===== src/rtl/int_sequencer.sv =====
// Interrupt / reset entry sequencer.
// Steps the CPU through the stack pushes and vector fetch for RESET, NMI, BRK and IRQ.
// A sequence starts only at an instruction boundary.
// Ports:
//   i_clk, i_rst             clock; asynchronous active-high reset
//   i_nmi_n                  NMI, falling-edge sensitive
//   i_irq_n                  IRQ, active-low level
//   i_brk_req                BRK opcode decoded
//   i_i_flag                 status interrupt-disable bit
//   i_instr_done             instruction boundary strobe
//   o_busy                   high in every state except idle
//   o_push_pch/pcl/p         stack push strobes
//   o_b_bit                  B flag value for the pushed status
//   o_load_vec_lo/hi         PC byte loads from the vector fetch
//   o_vec_addr               vector byte address (0 outside the fetch states)
//   o_set_i                  set interrupt-disable flag
//   o_ack, o_ack_src         completion pulse and source of the last completed sequence
module int_sequencer (
  input  logic        i_clk,
  input  logic        i_rst,
  input  logic        i_nmi_n,
  input  logic        i_irq_n,
  input  logic        i_brk_req,
  input  logic        i_i_flag,
  input  logic        i_instr_done,
  output logic        o_busy,
  output logic        o_push_pch,
  output logic        o_push_pcl,
  output logic        o_push_p,
  output logic        o_b_bit,
  output logic        o_load_vec_lo,
  output logic        o_load_vec_hi,
  output logic [15:0] o_vec_addr,
  output logic        o_set_i,
  output logic        o_ack,
  output logic [1:0]  o_ack_src
);

  typedef enum logic [2:0] {
    StRstHold, StIdle, StPushPch, StPushPcl, StPushP, StFetchLo, StFetchHi, StDone
  } state_e;

  localparam logic [1:0] SrcReset = 2'd0;
  localparam logic [1:0] SrcNmi   = 2'd1;
  localparam logic [1:0] SrcBrk   = 2'd2;
  localparam logic [1:0] SrcIrq   = 2'd3;

  state_e     r_state, w_state_d;
  logic [1:0] r_src, w_src_d;
  logic [1:0] r_ack_src, w_ack_src_d;
  logic       r_nmi_prev;
  logic       r_nmi_pend, w_nmi_pend_d;
  logic       w_nmi_edge;
  logic [15:0] w_vec_base;

  always_ff @(posedge i_clk or posedge i_rst) begin
    if (i_rst) begin
      r_state    <= StRstHold;
      r_src      <= SrcReset;
      r_ack_src  <= SrcReset;
      r_nmi_prev <= 1'b1;
      r_nmi_pend <= 1'b0;
    end else begin
      r_state    <= w_state_d;
      r_src      <= w_src_d;
      r_ack_src  <= w_ack_src_d;
      r_nmi_prev <= i_nmi_n;
      r_nmi_pend <= w_nmi_pend_d;
    end
  end

  assign w_nmi_edge = r_nmi_prev & ~i_nmi_n;

  always_comb begin
    w_state_d   = r_state;
    w_src_d     = r_src;
    w_ack_src_d = r_ack_src;
    unique case (r_state)
      StRstHold: begin
        // Reset skips the pushes and goes straight to the vector fetch.
        w_state_d = StFetchLo;
        w_src_d   = SrcReset;
      end
      StIdle: begin
        if (i_instr_done) begin
          if (r_nmi_pend) begin
            w_state_d = StPushPch;
            w_src_d   = SrcNmi;
          end else if (i_brk_req) begin
            w_state_d = StPushPch;
            w_src_d   = SrcBrk;
          end else if (!i_irq_n && !i_i_flag) begin
            w_state_d = StPushPch;
            w_src_d   = SrcIrq;
          end
        end
      end
      StPushPch: w_state_d = StPushPcl;
      StPushPcl: w_state_d = StPushP;
      StPushP: begin
        w_state_d = StFetchLo;
        // A pending NMI hijacks an IRQ/BRK sequence at the vector fetch.
        if (r_nmi_pend && (r_src == SrcBrk || r_src == SrcIrq)) w_src_d = SrcNmi;
      end
      StFetchLo: w_state_d = StFetchHi;
      StFetchHi: begin
        w_state_d   = StDone;
        w_ack_src_d = r_src;
      end
      StDone:    w_state_d = StIdle;
      default:   w_state_d = StRstHold;
    endcase
  end

  // Pending NMI is consumed when the fetch of the NMI vector begins; a fresh edge in
  // that same cycle keeps it set.
  always_comb begin
    w_nmi_pend_d = w_nmi_edge |
                   (r_nmi_pend & ~(r_state == StPushP && w_src_d == SrcNmi));
  end

  always_comb begin
    w_vec_base = 16'hFFFE;
    unique case (r_src)
      SrcReset: w_vec_base = 16'hFFFC;
      SrcNmi:   w_vec_base = 16'hFFFA;
      default:  w_vec_base = 16'hFFFE;
    endcase
  end

  always_comb begin
    o_busy        = (r_state != StIdle);
    o_push_pch    = (r_state == StPushPch);
    o_push_pcl    = (r_state == StPushPcl);
    o_push_p      = (r_state == StPushP);
    o_b_bit       = (r_state == StPushP) && (r_src == SrcBrk);
    o_load_vec_lo = (r_state == StFetchLo);
    o_load_vec_hi = (r_state == StFetchHi);
    o_set_i       = (r_state == StFetchLo);
    o_ack         = (r_state == StDone);
    o_ack_src     = r_ack_src;
    o_vec_addr    = 16'h0000;
    if (r_state == StFetchLo) o_vec_addr = w_vec_base;
    if (r_state == StFetchHi) o_vec_addr = w_vec_base + 16'd1;
  end

endmodule


===== config.mk =====
export PLATFORM = asap7
export DESIGN_NAME = int_sequencer
export DESIGN_NICKNAME = d
export VERILOG_FILES = /design/src/rtl/int_sequencer.sv
export SDC_FILE = /design/constraint.sdc
export NUM_CORES = 1
export LEC_CHECK = 0
export BUFFER_PORTS_ARGS = -buffer_cell BUFx4_ASAP7_75t_R
export CORE_MARGIN = 1.5
export CORE_UTILIZATION = 25
export CORNER = TC
export DETAILED_ROUTE_END_ITERATION = 10
export PLACE_DENSITY = 0.47
export RECOVER_POWER = 25
export SYNTH_ARGS = -nofsm -noshare
export SYNTH_HDL_FRONTEND = slang
export SYNTH_SLANG_ARGS = --single-unit

===== constraint.sdc =====
# times in ps, capacitances in fF
create_clock -name i_clk -period 450 [get_ports i_clk]
set_clock_uncertainty 10 [all_clocks]
set_input_delay 22.5 -clock i_clk [delete_from_list [all_inputs] [get_ports i_clk]]
set_output_delay 22.5 -clock i_clk [all_outputs]
set_load 1 [all_outputs]

===== asap7_excerpts/config.mk =====
# Excerpt of asap7/config.mk
# A value set with ?= is a default, which the design's own settings replace.
export DONT_USE_CELLS          = *x1p*_ASAP7* *xp*_ASAP7*
export DONT_USE_CELLS          += SDF* ICG*
export IO_PLACER_H             ?= M4
export IO_PLACER_V             ?= M5
export MIN_ROUTING_LAYER       ?= M2
export MIN_CLK_ROUTING_LAYER   ?= M4
export MAX_ROUTING_LAYER       ?= M7

===== asap7_excerpts/tech.lef =====
# Excerpt of asap7/lef/asap7_tech_1x_201209.lef
LAYER M1
  TYPE ROUTING ;
  DIRECTION VERTICAL ;
  PITCH 0.036 ;
  WIDTH 0.018 ;
END M1
LAYER M2
  TYPE ROUTING ;
  DIRECTION HORIZONTAL ;
  WIDTH 0.018 ;
  PITCH 0.045 0.036 ;
END M2
LAYER M3
  TYPE ROUTING ;
  DIRECTION VERTICAL ;
  PITCH 0.036 ;
  WIDTH 0.018 ;
END M3
LAYER M4
  TYPE ROUTING ;
  DIRECTION HORIZONTAL ;
  PITCH 0.048 ;
  WIDTH 0.024 ;
END M4
LAYER M5
  TYPE ROUTING ;
  DIRECTION VERTICAL ;
  PITCH 0.048 ;
  WIDTH 0.024 ;
END M5
LAYER M6
  TYPE ROUTING ;
  DIRECTION HORIZONTAL ;
  PITCH 0.064 ;
  WIDTH 0.032 ;
END M6
LAYER M7
  TYPE ROUTING ;
  DIRECTION VERTICAL ;
  PITCH 0.064 ;
  WIDTH 0.032 ;
  TYPE ROUTING ;
  DIRECTION VERTICAL ;
END M7
# Excerpt of asap7/lef/asap7sc7p5t_28_R_1x_220121a.lef
SITE asap7sc7p5t
  CLASS CORE ;
  SIZE 0.054 BY 0.270 ;
END asap7sc7p5t

===== asap7_excerpts/setRC.tcl =====
# Excerpt of asap7/setRC.tcl
# kohm/um and fF/um, for estimates until the routed wires are extracted.
set_layer_rc -layer M2 -resistance 4.62311E-02 -capacitance 1.84542E-01
set_layer_rc -layer M3 -resistance 3.63251E-02 -capacitance 1.53955E-01
set_layer_rc -layer M4 -resistance 2.03083E-02 -capacitance 1.89434E-01
set_layer_rc -layer M5 -resistance 1.93005E-02 -capacitance 1.71593E-01
set_layer_rc -layer M6 -resistance 1.18619E-02 -capacitance 1.76146E-01
set_layer_rc -layer M7 -resistance 1.25311E-02 -capacitance 1.47030E-01
set_wire_rc -signal -resistance 3.23151E-02 -capacitance 1.73323E-01
set_wire_rc -clock -resistance 5.13971E-02 -capacitance 1.44549E-01

===== asap7_excerpts/cells.lib =====
/* Excerpt of the cell library that the flow read, with its values unchanged. Cells: for some kinds
   of gate, the type with the most total area after synthesis of the first run. Some cells of the
   worst setup path after layout of the first run are included. Some of that path's arcs have their
   delay table, in full. Units and nominal conditions, the same in each file, are given once.
   Everything else is left out. */
/* asap7/lib/NLDM/asap7sc7p5t_INVBUF_RVT_TT_nldm_220122.lib.gz */
library (asap7sc7p5t_INVBUF_RVT_TT_nldm_211120) {
  delay_model : table_lookup;
  capacitive_load_unit (1,ff);
  leakage_power_unit : "1pW";
  time_unit : "1ps";
  voltage_unit : "1V";
  nom_temperature : 25;
  nom_voltage : 0.7;
  operating_conditions (PVT_0P7V_25C) {
    process : 1;
    temperature : 25;
    voltage : 0.7;
  }
  lu_table_template (delay_template_7x7_x1) {
    variable_1 : input_net_transition;
    variable_2 : total_output_net_capacitance;
  }
  cell (BUFx2_ASAP7_75t_R) {
    area : 0.0729;
    leakage_power () {
      value : 136.426;
    }
    pin (Y) {
      direction : output;
      function : "A";
    }
    pin (A) {
      direction : input;
      capacitance : 0.534279;
    }
  }
  cell (INVx5_ASAP7_75t_R) {
    area : 0.10206;
    pin (Y) {
      direction : output;
      function : "!A";
      timing () {
        related_pin : "A";
        timing_sense : negative_unate;
        timing_type : combinational;
        cell_rise (delay_template_7x7_x1) {
          index_1 ("5, 10, 20, 40, 80, 160, 320");
          index_2 ("2.88, 5.76, 11.52, 23.04, 46.08, 92.16, 184.32");
          values ( \
            "6.07699, 8.45419, 13.1242, 22.3235, 40.7127, 77.4912, 151.029", \
            "7.86283, 10.3003, 14.9342, 24.1647, 42.5164, 79.2894, 152.796", \
            "10.396, 13.6322, 18.6898, 27.8159, 46.337, 83.1016, 156.507", \
            "13.8627, 18.4145, 25.2708, 35.5422, 53.9914, 90.9095, 164.131", \
            "18.6264, 24.9926, 34.5325, 48.3537, 69.0768, 105.724, 178.865", \
            "25.1195, 33.8131, 47.0481, 66.3447, 94.802, 136.269, 209.942", \
            "34.117, 45.9041, 64.0148, 91.1463, 129.657, 187.087, 271.032" \
          );
        }
      }
    }
    pin (A) {
      direction : input;
      capacitance : 2.90749;
    }
  }
}
/* asap7/lib/NLDM/asap7sc7p5t_OA_RVT_TT_nldm_211120.lib.gz */
library (asap7sc7p5t_OA_RVT_TT_nldm_211120) {
  cell (OA21x2_ASAP7_75t_R) {
    area : 0.10206;
    leakage_power () {
      value : 177.822;
    }
    pin (Y) {
      direction : output;
      function : "(A1 * B) + (A2 * B)";
    }
    pin (A1) {
      direction : input;
      capacitance : 0.554684;
    }
    pin (A2) {
      direction : input;
      capacitance : 0.584891;
    }
    pin (B) {
      direction : input;
      capacitance : 0.572654;
    }
  }
}
/* asap7/lib/NLDM/asap7sc7p5t_SEQ_RVT_TT_nldm_220123.lib */
library (asap7sc7p5t_SEQ_RVT_TT_nldm_220123) {
  cell (DFFASRHQNx1_ASAP7_75t_R) {
    area : 0.37908;
    leakage_power () {
      value : 288.555;
    }
    pin (QN) {
      direction : output;
      function : "IQN";
    }
    pin (CLK) {
      direction : input;
      capacitance : 0.462899;
    }
    pin (D) {
      direction : input;
      capacitance : 0.561679;
    }
    pin (RESETN) {
      direction : input;
      capacitance : 0.73979;
    }
    pin (SETN) {
      direction : input;
      capacitance : 1.07945;
    }
    ff (IQN,IQNN) {
      clear : "!SETN";
      clocked_on : "CLK";
      next_state : "!D";
      preset : "!RESETN";
    }
  }
}
/* asap7/lib/NLDM/asap7sc7p5t_SIMPLE_RVT_TT_nldm_211120.lib.gz */
library (asap7sc7p5t_SIMPLE_RVT_TT_nldm_211120) {
  lu_table_template (delay_template_7x7_x1) {
    variable_1 : input_net_transition;
    variable_2 : total_output_net_capacitance;
  }
  cell (NAND2x1_ASAP7_75t_R) {
    area : 0.08748;
    leakage_power () {
      value : 91.2355;
    }
    pin (Y) {
      direction : output;
      function : "(!A) + (!B)";
    }
    pin (A) {
      direction : input;
      capacitance : 0.990183;
    }
    pin (B) {
      direction : input;
      capacitance : 0.990331;
    }
  }
  cell (NOR2x1_ASAP7_75t_R) {
    area : 0.08748;
    leakage_power () {
      value : 82.0628;
    }
    pin (Y) {
      direction : output;
      function : "(!A * !B)";
    }
    pin (A) {
      direction : input;
      capacitance : 1.00136;
    }
    pin (B) {
      direction : input;
      capacitance : 1.01718;
    }
  }
  cell (OR2x2_ASAP7_75t_R) {
    area : 0.08748;
    pin (Y) {
      direction : output;
      function : "(A) + (B)";
      timing () {
        related_pin : "A";
        timing_sense : positive_unate;
        timing_type : combinational;
        cell_rise (delay_template_7x7_x1) {
          index_1 ("5, 10, 20, 40, 80, 160, 320");
          index_2 ("1.44, 2.88, 5.76, 11.52, 23.04, 46.08, 92.16");
          values ( \
            "18.6901, 22.0981, 28.1946, 39.828, 62.7458, 108.406, 199.599", \
            "20.4722, 23.8963, 29.9956, 41.6585, 64.5177, 110.19, 201.386", \
            "23.8738, 27.2537, 33.3505, 44.9818, 67.9109, 113.58, 204.769", \
            "29.8404, 33.2585, 39.3659, 51.0192, 73.9424, 119.623, 210.833", \
            "38.0545, 41.5903, 47.7519, 59.4375, 82.4002, 128.119, 219.318", \
            "49.3226, 53.1537, 59.5114, 71.1667, 94.0914, 140.148, 231.045", \
            "64.564, 68.8534, 75.5982, 87.3846, 110.06, 155.715, 246.854" \
          );
        }
      }
    }
    pin (A) {
      direction : input;
      capacitance : 0.506717;
    }
    pin (B) {
      direction : input;
      capacitance : 0.520764;
    }
  }
}

-- Use of the excerpt's cells after synthesis of the first run
- instances and area (cell ; count ; total area (µm²)):
    DFFASRHQNx1 ; 9 ; 3.412
    BUFx2 ; 14 ; 1.021
    NAND2x1 ; 6 ; 0.525
    OA21x2 ; 5 ; 0.510
    NOR2x1 ; 5 ; 0.437
    OR2x2 ; 2 ; 0.175
    INVx5 ; 1 ; 0.102
    other types (18) ; 34 ; 3.455
    total ; 76 ; 9.637

-- Cell delays on the worst setup path of the routed design of the first run
With extracted wires. A load is pins plus wire; the timer also models wire resistance, so a delay can differ from the table's value at that load.
- path kind: register -> output
- launch clock arrival: 39.0 ps
- arc by arc (cell ; arc ; transitions ; input wire delay (ps) ; slew at the input (ps) ; fanout ; load (fF) ; cell delay (ps)):
    DFFASRHQNx1 ; CLK->QN ; rise->fall ; 0.0 ; 18.7 ; 9 ; 9.85 ; 100.1
    INVx5 ; A->Y ; fall->rise ; 1.1 ; 87.4 ; 4 ; 2.81 ; 19.0
    AND3x1 ; C->Y ; rise->rise ; 0.1 ; 22.2 ; 7 ; 5.34 ; 46.2
    OR2x2 ; A->Y ; rise->rise ; 0.5 ; 54.8 ; 15 ; 9.26 ; 49.0
    OA21x2 ; B->Y ; rise->rise ; 1.4 ; 47.3 ; 1 ; 0.64 ; 28.3
    BUFx4 ; A->Y ; rise->rise ; 0.1 ; 10.1 ; 1 ; 1.17 ; 23.0
- data arrival time: 307.9 ps
- data required time: 417.5 ps
- slack: 109.6 ps

==> flow_summary_export.csv, run 1 <==
group,metric,value,unit
clock_tree,clkSlewWorstSetupHoldPaths,20,ps
critical_path,required,418,ps
logic_synthesis,syn_inst,76,
routing,wl_m4,19,um
timing,setup_slack,110,ps
worst_hold_path,min_path_cells,3,
floorplanning,fp-row-count,22,
clock_tree,clkLatencyLatePin,40,ps
clock_tree,cts_tree,"built",
power_and_ir_drop,power_frac_comb,65.4,%
worst_hold_path,worst_hold_path_type,"in -> reg",
global_route,grt_max_degree,16,
logic_synthesis,yosys.area.top_type,"DFFASRHQNx1",
routing,m2_length,87,um
critical_path,cpMaxStageDelayCell,"DFFASRHQNx1",
status,status,"finished, final reports clean",
critical_path,worstPathArrival,308,ps
power_and_ir_drop,p_int,150,uW
logic_synthesis,ys_seq_elements,9,
critical_path,path_class,"reg -> out",
floorplanning,fp.dieH,9.21,um
floorplanning,initial_core_util,26.4,%
placement,dp_slack,154,ps
timing,final-hold-violation-count,0,
clock_tree,cts_setup_buffers,0,
global_route,grt_pass1_wl,356,um
routing,drc,0,
timing,fin_setup_tns,0,ps
logic_synthesis,synthTopCellsByArea,"DFFASRHQNx1 35%, BUFx2 11%, NAND2x1 5.4%",
critical_path,rr_startpoint,"r_state[2]",
logic_synthesis,ys_warn_count,1,
power_and_ir_drop,seqPwrFrac,24.0,%
critical_path,r2r_cells,4,
power_and_ir_drop,pwr-share-clk,10.6,%
routing,ant_nets,0,
routing,firstDrtPassIters,2,
power_and_ir_drop,vdd_drop_max,2.65,mV
floorplanning,die_area,84.8,um^2
power_and_ir_drop,switching_share,36.6,%
global_route,grt_usage,3.32,%
timing,final_max_slew_viol_count,0,
routing,routedWlPerCell,1.49,um
clock_tree,h-tree-depth,1,
critical_path,r2r_slack,213,ps
worst_hold_path,hold_path.startpoint,"i_nmi_n",
power_and_ir_drop,p_sw,86.3,uW
critical_path,cp_cell_sequence,"INVx5 > AND3x1 > OR2x2 > OA21x2 > BUFx4",
global_route,grt_pass1_vias,723,
finish,drive_gt1_share,51.4,%
clock_tree,clock_path_buffers,2,
routing,vias,726,
timing,rsz0062_at_grt,"false",
routing,drt-total-wl,222,um
critical_path,start_kind,"flip-flop",
critical_path,r2r-end,"r_state[1]",
logic_synthesis,synth_area,9.64,um^2
global_route,grt.overflow.total,0,
finish,nNetsFinal,113,
timing,hold_ws,2.06,ps
routing,viasPerCell,4.87,
floorplanning,io_pins,34,
placement,numPortBuffers,33,
timing,fmax,2.94,GHz
worst_hold_path,hold_path_end,"r_nmi_pend",
clock_tree,cts_made_buffers,3,
routing,m3RoutedLength,99,um
placement,dpl.hpwl,187,um
finish,synthToLayoutAreaGrowth,39.5,%
timing,min_period_over_period,75.7,%
logic_synthesis,yosys.area.top_type_share,35.4,%
critical_path,endpoint_kind,"output port",
clock_tree,cts_root_buffer,"BUFx2",
critical_path,slowest_delay,100,ps
timing,min_period,340,ps
logic_synthesis,yosysSeqAreaShare,35.4,%
placement,gp_congestion,0.456,
floorplanning,core,36.6,um^2
floorplanning,die_w,9.21,um
timing,tightest_slew,102,ps
power_and_ir_drop,powerDensity,17500,mW/mm^2
logic_synthesis,syn_avg_cell_area,0.127,um^2
finish,diodes,0,
flow_run,cap_viol_max_count,0,
logic_synthesis,synth_cell_types,25,
power_and_ir_drop,power_leakage,0.0108,uW
timing,slew-limit-headroom,68.3,%
timing,setup_viol,0,
critical_path,critPathMaxFanout,15,
routing,drt_first_iter_violations,10,
clock_tree,clock-sinks,9,
==> stage by stage <==
step | util, % | area (um^2) | instances | power (uW)
2_1_floorplan | - | 9.99 | 84 | 176
3_3_place_gp | 35.0 | 12.8 | 142 | 215
3_5_place_dp | 35.0 | 12.8 | 142 | 214
4_1_cts | 36.8 | 13.4 | 149 | 240
5_1_grt | 36.8 | 13.4 | 149 | 248
6_report | 36.8 | 13.4 | 149 | 236
==> area by class of cell <==
| class | instances | area (um^2) |
|---|---|---|
| multi-input cells | 39 | 3.94 |
| repair buffers | 36 | 3.59 |
| fillers | 194 | 23.1 |
| well taps | 44 | 1.28 |
| inverters | 8 | 0.408 |
| tie cells | 9 | 0.394 |
| clock buffers | 4 | 0.423 |
| flip-flops and latches | 9 | 3.41 |
==> sequential cells by signal, summed over array words and instances (netlist names) <==
register	count
o_ack_src	2
r_nmi_prev	1
r_state	3
r_nmi_pend	1
r_src	2
==> kinds of logic (layout without fill, tap and decap cells) <==
family,count (synthesis),in the layout,share of synthesized area (%)
other,1,9,0.454
AOI/OAI and AO/OA,16,16,18.8
and+or+nand+nor,22,22,20.4
buffers and inverters,27,48,23.3
xor gates and xnor gates,1,1,1.66
DFF,9,9,35.4
==> how the worst max path moves through the flow <==
| stage | startpoint | to | slack (ps) | cells past startpoint |
|---|---|---|---|---|
| final | r_state[2] | o_vec_addr[2] | 110 | 5 |
| after global routing | r_state[2] | o_vec_addr[2] | 99 | 5 |
| after CTS | r_state[2] | o_vec_addr[2] | 108 | 5 |
| after detailed placement | r_state[2] | o_vec_addr[2] | 154 | 5 |
| after global placement | r_state[2] | o_vec_addr[2] | 159 | 5 |
| after floorplan | r_state[1] | o_vec_addr[2] | 203 | 6 |
==> metal layers <==
layer	vias to the layer above	track usage, %	part of all wire [%]
M1	279	-	-
M2	380	6.61	39
M3	48	6.12	45
M4	19	1.18	8.6
M5	0	2.50	7.2
M6	0	0	0
M7	-	0	0
==> cell usage in the layout, fill, tap and decap left out, types with 2 or more instances in the layout <==
master	n
BUFx4	33
DFFASRHQNx1	9
TIEHIx1	9
INVx1	7
NAND2x1	6
BUFx2	6
OA21x2	5
NOR2x1	5
AND3x1	3
AO21x1	3
OAI21x1	3
OR3x1	2
OR2x2	2
AND2x2	2
==> worst max-delay path: cells and delay by family, from the launching register on <==
kind	cells	cell delay (ps)
compound gates	1	28
buf+inv	2	42
flops	1	100
simple gates	2	95
==> cell usage after synthesis <==
cell,instances
AND2x2,2
AND3x1,3
AND3x2,1
AND5x1,1
AO21x1,3
AO221x1,1
AO22x1,1
AOI22x1,1
BUFx12f,1
BUFx2,14
BUFx4f,1
BUFx6f,3
DFFASRHQNx1,9
INVx1,7
INVx5,1
NAND2x1,6
NOR2x1,5
OA211x2,1
OA21x2,5
OA22x2,1
OAI21x1,3
OR2x2,2
OR3x1,2
TIEHIx1,1
XOR2x2,1
==> power groups by stage <==
stage | Combinational [uW] | Clock (uW) | Sequential (uW)
5_1_grt | 163 | 26.3 | 58.0
3_5_place_dp | 157 | 0 | 57.2
2_1_floorplan | 127 | 0 | 48.2
4_1_cts | 158 | 25.3 | 56.6
3_3_place_gp | 157 | 0 | 57.2
6_report | 154 | 25.0 | 56.5
==> what timing repair did <==
item	CTS	global route
hold endpoints to repair	10	0
resized for setup	0	0
hold buffers	3	0
endpoints found under the setup margin	0	0
Note: power is estimated with default switching activity, not from simulation.
==> inputs of run 2 (changes only) <==
--- a/config.mk
+++ b/config.mk
@@ -10,7 +10,7 @@
 export CORE_UTILIZATION = 25
 export CORNER = TC
 export DETAILED_ROUTE_END_ITERATION = 10
-export PLACE_DENSITY = 0.47
+export PLACE_DENSITY = 0.48
 export RECOVER_POWER = 25
 export SYNTH_ARGS = -nofsm -noshare
 export SYNTH_HDL_FRONTEND = slang
==> constraint.sdc (replaced) <==
# times in ps, capacitances in fF
create_clock -name i_clk -period 300 [get_ports i_clk]
set_clock_uncertainty 10 [all_clocks]
set_input_delay 15 -clock i_clk [delete_from_list [all_inputs] [get_ports i_clk]]
set_output_delay 15 -clock i_clk [all_outputs]
set_load 1 [all_outputs]
==> flow_summary_export.csv, run 2 (synthesis gave the netlist of run 1 again) <==
group,metric,value,unit
status,status,"finished, final reports clean",
floorplanning,initial_core_util,26.4,%
finish,largest_reg_flops,3,
power_and_ir_drop,powerDensity,26600,mW/mm^2
routing,firstDrtPassIters,2,
critical_path,start_kind,"flip-flop",
routing,drc,0,
critical_path,required,275,ps
power_and_ir_drop,seqPwrFrac,19.8,%
power_and_ir_drop,p_sw,131,uW
global_route,grt_pass1_vias,722,
floorplanning,die_w,9.21,um
placement,dpl.hpwl,186,um
clock_tree,cts_made_buffers,3,
clock_tree,h-tree-depth,1,
timing,setup_viol,0,
critical_path,worstPathArrival,253,ps
timing,min_period_over_period,92.6,%
power_and_ir_drop,p_int,236,uW
routing,viasPerCell,4.84,
power_and_ir_drop,vdd_drop_max,4.32,mV
global_route,grt.overflow.total,0,
critical_path,r2r_slack,84,ps
finish,final_cell_mix,"33 x BUFx4, 9 x DFFASRHQNx1, 9 x TIEHIx1",
routing,drt-total-wl,218,um
finish,stdcell_count,152,
finish,drive_gt1_share,53.7,%
routing,drt_first_iter_violations,10,
timing,slew-limit-headroom,74.7,%
routing,vias,735,
power_and_ir_drop,switching_share,35.8,%
finish,diodes,0,
critical_path,endpoint_kind,"output port",
timing,fin_setup_tns,0,ps
placement,dpl.cell_count,145,
timing,final_max_slew_viol_count,0,
clock_tree,clock_path_buffers,2,
floorplanning,fp-row-count,22,
routing,ant_nets,0,
power_and_ir_drop,pwr-share-clk,10.4,%
clock_tree,clock-sinks,9,
finish,synthToLayoutAreaGrowth,43.3,%
power_and_ir_drop,power_frac_comb,69.8,%
critical_path,path_class,"reg -> out",
timing,min_period,278,ps
critical_path,slowest_delay,76,ps
clock_tree,cts_root_buffer,"BUFx2",
global_route,grt_max_degree,16,
critical_path,critPathBufInv,2,
finish,final_util,37.8,%
finish,top_register,"r_state",
placement,gp_congestion,0.461,
floorplanning,core,36.6,um^2
finish,layout_commonest_cell,"BUFx4",
timing,rsz0062_at_grt,"false",
placement,numPortBuffers,33,
floorplanning,fp.dieH,9.21,um
global_route,grt_usage,3.29,%
finish,fillerInstances,182,
critical_path,critPathMaxFanout,15,
timing,tightest_slew,81.1,ps
critical_path,cp_cell_sequence,"INVx5 > AND3x2 > OR2x6 > OA21x2 > BUFx4",
flow_run,cap_viol_max_count,0,
worst_hold_path,worst_hold_path_type,"in -> async",
routing,routedWlPerCell,1.43,um
critical_path,cpMaxStageDelayCell,"DFFASRHQNx1",
critical_path,crit_family,"flip-flops",
floorplanning,io_pins,34,
power_and_ir_drop,power_leakage,0.0113,uW
timing,fmax,3.60,GHz
floorplanning,die_area,84.8,um^2
clock_tree,clkSlewWorstSetupHoldPaths,22,ps
finish,nNetsFinal,116,
clock_tree,cts_tree,"built",
global_route,grt_pass1_wl,352,um
timing,final-hold-violation-count,0,
clock_tree,clkLatencyLatePin,40,ps
==> run 2: cell count changes in the layout (fill, tap and decap cells not counted), sizes merged <==
| cell | previous run | this run |
|---|---|---|
| BUF | 40 | 43 |
==> run 2: area by class of cell <==
cell class	instances	area, um^2	area share, %
clock buffer	4	0.423	3.06
sequential	9	3.41	24.7
tap	44	1.28	9.29
multi-input combinational	39	4.04	29.3
inverter	8	0.408	2.96
tie	9	0.394	2.85
timing repair buffer	39	3.85	27.9
==> run 2: final timing paths <==
check                      startpoint  depth (start not counted)            end
min reg2reg                r_nmi_prev                          1     r_nmi_pend
min                             i_rst                          3   o_ack_src[1]
min in group i_clk          i_brk_req                          3     r_state[0]
max in group asynchronous       i_rst                          3     r_nmi_prev
max                        r_state[2]                          5  o_vec_addr[2]
max reg2reg                r_state[0]                          5       r_src[0]
==> run 2: repair_timing <==
| item | CTS | global route |
|---|---|---|
| hold buffers | 3 | 0 |
| hold endpoints to repair | 11 | 0 |
| setup endpoints to repair | 2 | 1 |
| setup buffers | 0 | 0 |
| gates resized for setup | 1 | 1 |
| gates cloned | 0 | 0 |
==> run 2: power by group through the flow <==
| stage | Clock, uW | Sequential [uW] | Combinational (uW) |
|---|---|---|---|
| finish | 38.1 | 72.6 | 256 |
| global route | 39.8 | 73.9 | 270 |
| CTS | 38.3 | 72.7 | 261 |
| detailed placement | 0 | 73.8 | 255 |
| global placement | 0 | 74.0 | 256 |
| floorplan | 0 | 72.4 | 191 |
==> run 2: worst reg2reg max path: cells and delay by family, from the launching register on <==
kind | cells | stage delay [ps]
compound gates | 1 | 28
flops | 1 | 68
buf+inv | 1 | 32
simple gates | 3 | 62
==> run 2: per-layer routing <==
metal / GRT usage (%) / wire (um)
M7: 0 / 0
M6: 0 / 0
M5: 2.10 / 13
M4: 1.51 / 17
M3: 6.51 / 107
M2: 6.01 / 80
==> run 2: per-stage QoR <==
stage / hold WS (ps) / cell area [um^2] / power, uW / setup slack, ps
finish: 2.10 / 13.8 / 367 / 22.3
detailed placement: 19.3 / 13.1 / 329 / 42.8
floorplan: -5.38 / 9.99 / 263 / 60.2
CTS: 3.07 / 13.8 / 372 / 8.92
global placement: 19.0 / 13.1 / 330 / 47.5
global route: 2.14 / 13.8 / 384 / 13.0
==> inputs of run 3 (changes only) <==
--- a/config.mk
+++ b/config.mk
@@ -5,12 +5,15 @@
 export SDC_FILE = /design/constraint.sdc
 export NUM_CORES = 1
 export LEC_CHECK = 0
+export ABC_AREA = 1
+export ABC_CLOCK_PERIOD_IN_PS = 300
 export BUFFER_PORTS_ARGS = -buffer_cell BUFx4_ASAP7_75t_R
+export CAP_MARGIN = 20
 export CORE_MARGIN = 1.5
 export CORE_UTILIZATION = 25
 export CORNER = TC
 export DETAILED_ROUTE_END_ITERATION = 10
-export PLACE_DENSITY = 0.48
+export PLACE_DENSITY = 0.47
 export RECOVER_POWER = 25
 export SYNTH_ARGS = -nofsm -noshare
 export SYNTH_HDL_FRONTEND = slang
==> flow_summary_export.csv, run 3 <==
group,metric,value,unit
critical_path,cpMaxStageDelayCell,"DFFASRHQNx1",
global_route,grt.overflow.total,0,
worst_hold_path,min_path_cells,4,
routing,drt_first_iter_violations,4,
critical_path,cp_cell_sequence,"INVx6 > AND3x4 > NOR2x2 > INVx4 > OA21x2 > BUFx4",
critical_path,slowest_delay,81,ps
global_route,grt_use_m3,6.89,%
flow_run,cap_viol_max_count,0,
timing,fin_setup_tns,0,ps
critical_path,rr_startpoint,"r_state[1]",
logic_synthesis,yosys.area.top_type_share,30.8,%
critical_path,start_kind,"flip-flop",
logic_synthesis,ys_seq_elements,9,
clock_tree,h-tree-depth,1,
critical_path,path_class,"reg -> out",
power_and_ir_drop,power_leakage,0.0128,uW
global_route,grt_pass1_vias,755,
logic_synthesis,syn_avg_cell_area,0.130,um^2
global_route,m2_usage,6.07,%
critical_path,critPathBufInv,3,
timing,fmax,3.54,GHz
timing,slew-limit-headroom,73.0,%
global_route,use_m4,1.80,%
power_and_ir_drop,fin_total_pwr,363,uW
placement,gp_congestion,0.473,
routing,ant_nets,0,
global_route,grt.busiest_layer,"M3",
clock_tree,cts_root_buffer,"BUFx2",
critical_path,worstPathArrival,257,ps
finish,synthToLayoutAreaGrowth,38.9,%
routing,firstDrtPassIters,2,
finish,final_util,35.8,%
critical_path,crit_start,"r_state[1]",
clock_tree,clock-sinks,9,
routing,viasPerCell,4.41,
routing,m3RoutedLength,125,um
logic_synthesis,syn_inst,85,
timing,final_max_slew_viol_count,0,
finish,ff_latch_area,3.41,um^2
timing,rsz0062_at_grt,"false",
logic_synthesis,synth_most_common_cell,"BUFx2",
power_and_ir_drop,p_int,212,uW
global_route,grt_usage,3.32,%
placement,dpl.hpwl,199,um
clock_tree,cts_made_buffers,3,
worst_hold_path,hold_path.startpoint,"i_brk_req",
power_and_ir_drop,p_sw,151,uW
critical_path,r2r-end,"r_nmi_pend",
critical_path,r2r_cells,9,
power_and_ir_drop,switching_share,41.6,%
worst_hold_path,worst_hold_path_type,"in -> reg",
timing,setup_viol,0,
routing,drc,0,
logic_synthesis,synthTopCellsByArea,"DFFASRHQNx1 31%, BUFx2 9.2%, BUFx12f 4.7%",
floorplanning,io_pins,34,
power_and_ir_drop,pwr-share-clk,7.1,%
timing,hold_ws,3.62,ps
floorplanning,fp-row-count,24,
critical_path,required,275,ps
finish,multiInputGateArea,4.97,um^2
power_and_ir_drop,vdd_drop_max,2.43,mV
clock_tree,clock_path_buffers,2,
critical_path,r2r_slack,38,ps
logic_synthesis,synth_cell_types,28,
timing,min_period,282,ps
routing,wl_m4,15,um
logic_synthesis,yosys.area.top_type,"DFFASRHQNx1",
finish,fillerInstances,217,
logic_synthesis,yosysSeqAreaShare,30.8,%
finish,drive_gt1_share,52.9,%
timing,min_period_over_period,94.1,%
finish,largest_reg_flops,3,
global_route,grt_pass1_wl,371,um
placement,dp_slack,43.6,ps
finish,layout_commonest_cell,"BUFx4",
critical_path,crit_family,"flip-flops",
timing,final-hold-violation-count,0,
clock_tree,clkLatencyLatePin,39,ps
power_and_ir_drop,powerDensity,23600,mW/mm^2
floorplanning,die_w,9.66,um
finish,top_register,"r_state",
logic_synthesis,synth_flop_cell,"DFFASRHQNx1",
finish,nNetsFinal,129,
finish,diodes,0,
status,status,"finished, final reports clean",
logic_synthesis,synth_area,11.1,um^2
logic_synthesis,synth_common_cells,"14 x BUFx2, 9 x DFFASRHQNx1, 9 x INVx1, 6 x NOR2x1, 5 x NAND2x1",
timing,setup_slack,17.7,ps
power_and_ir_drop,seqPwrFrac,20.5,%
critical_path,critPathMaxFanout,15,
timing,tightest_slew,86.4,ps
global_route,grt_max_degree,16,
worst_hold_path,hold_path_end,"r_src[0]",
routing,m2_length,78,um
floorplanning,core,43.0,um^2
floorplanning,initial_core_util,25.7,%
clock_tree,cts_tree,"built",
routing,vias,746,
routing,routedWlPerCell,1.38,um
placement,numPortBuffers,33,
logic_synthesis,ys_warn_count,1,
clock_tree,clkSlewWorstSetupHoldPaths,18,ps
finish,final_cell_mix,"33 x BUFx4, 9 x INVx1, 9 x DFFASRHQNx1, 9 x TIEHIx1, 7 x BUFx2",
floorplanning,die_area,93.3,um^2
routing,drt-total-wl,234,um
critical_path,endpoint_kind,"output port",
logic_synthesis,synthArstFlopShare,100,%
floorplanning,fp.dieH,9.66,um
power_and_ir_drop,power_frac_comb,72.4,%
-- run 3: tightest hold or removal path, cell delays in order --
cell and delay, ps:
BUFx4 20, AOI211x1 9, AOI211x1 13, OAI21x1 10
-- run 3: timing repair --
action	CTS	global route
hold buffers	3	0
endpoints found under the hold margin	10	0
setup buffers	3	0
endpoints found under the setup margin	2	0
resized for setup	0	0
-- run 3: stage by stage --
step | instances | instance area [um^2]
after floorplan | 93 | 11.4
after global placement | 159 | 14.6
after detailed placement | 159 | 14.6
after CTS | 169 | 15.4
after global routing | 169 | 15.4
final | 169 | 15.4
-- run 3: layout make-up --
class / count / area share (%)
Tap cell: 48 / 9.09
Inverter: 14 / 5.30
Clock buffer: 4 / 1.89
Multi-Input combinational cell: 43 / 32.3
Sequential cell: 9 / 22.2
Timing Repair Buffer: 42 / 26.7
Tie cell: 9 / 2.56
-- run 3: logic make-up (layout without fill, tap and decap cells) --
logic type	after synthesis	in the layout	synth area share, %
AO/OA/AOI/OAI	13	13	13.6
buffers and inverters	32	60	23.9
flip-flops	9	9	30.8
other	1	9	0.395
AND/OR/NAND/NOR	30	30	31.3
-- run 3: worst max-delay path by stage --
stage                               end  slack [ps]  depth (start not counted)
final                     o_vec_addr[1]          18                          6
after global routing      o_vec_addr[1]           8                          6
after CTS                 o_vec_addr[1]          16                          6
after detailed placement  o_vec_addr[1]          44                          6
after global placement    o_vec_addr[1]          45                          6
after floorplan           o_vec_addr[1]          78                          7
-- run 3: layer usage --
metal / vias up / share of wire (%)
M3: 42 / 53
M7: - / 0
M2: 370 / 33
M4: 25 / 6.4
M6: 0 / 0
M1: 309 / -
M5: 0 / 6.4
-- run 3: power groups by stage --
stage / combinational [uW] / sequential (uW) / clock (uW)
2_1_floorplan: 205 / 67.9 / 0
3_3_place_gp: 253 / 78.3 / 0
3_5_place_dp: 253 / 78.4 / 0
4_1_cts: 266 / 74.4 / 27.1
5_1_grt: 276 / 75.8 / 27.8
6_report: 263 / 74.3 / 25.8
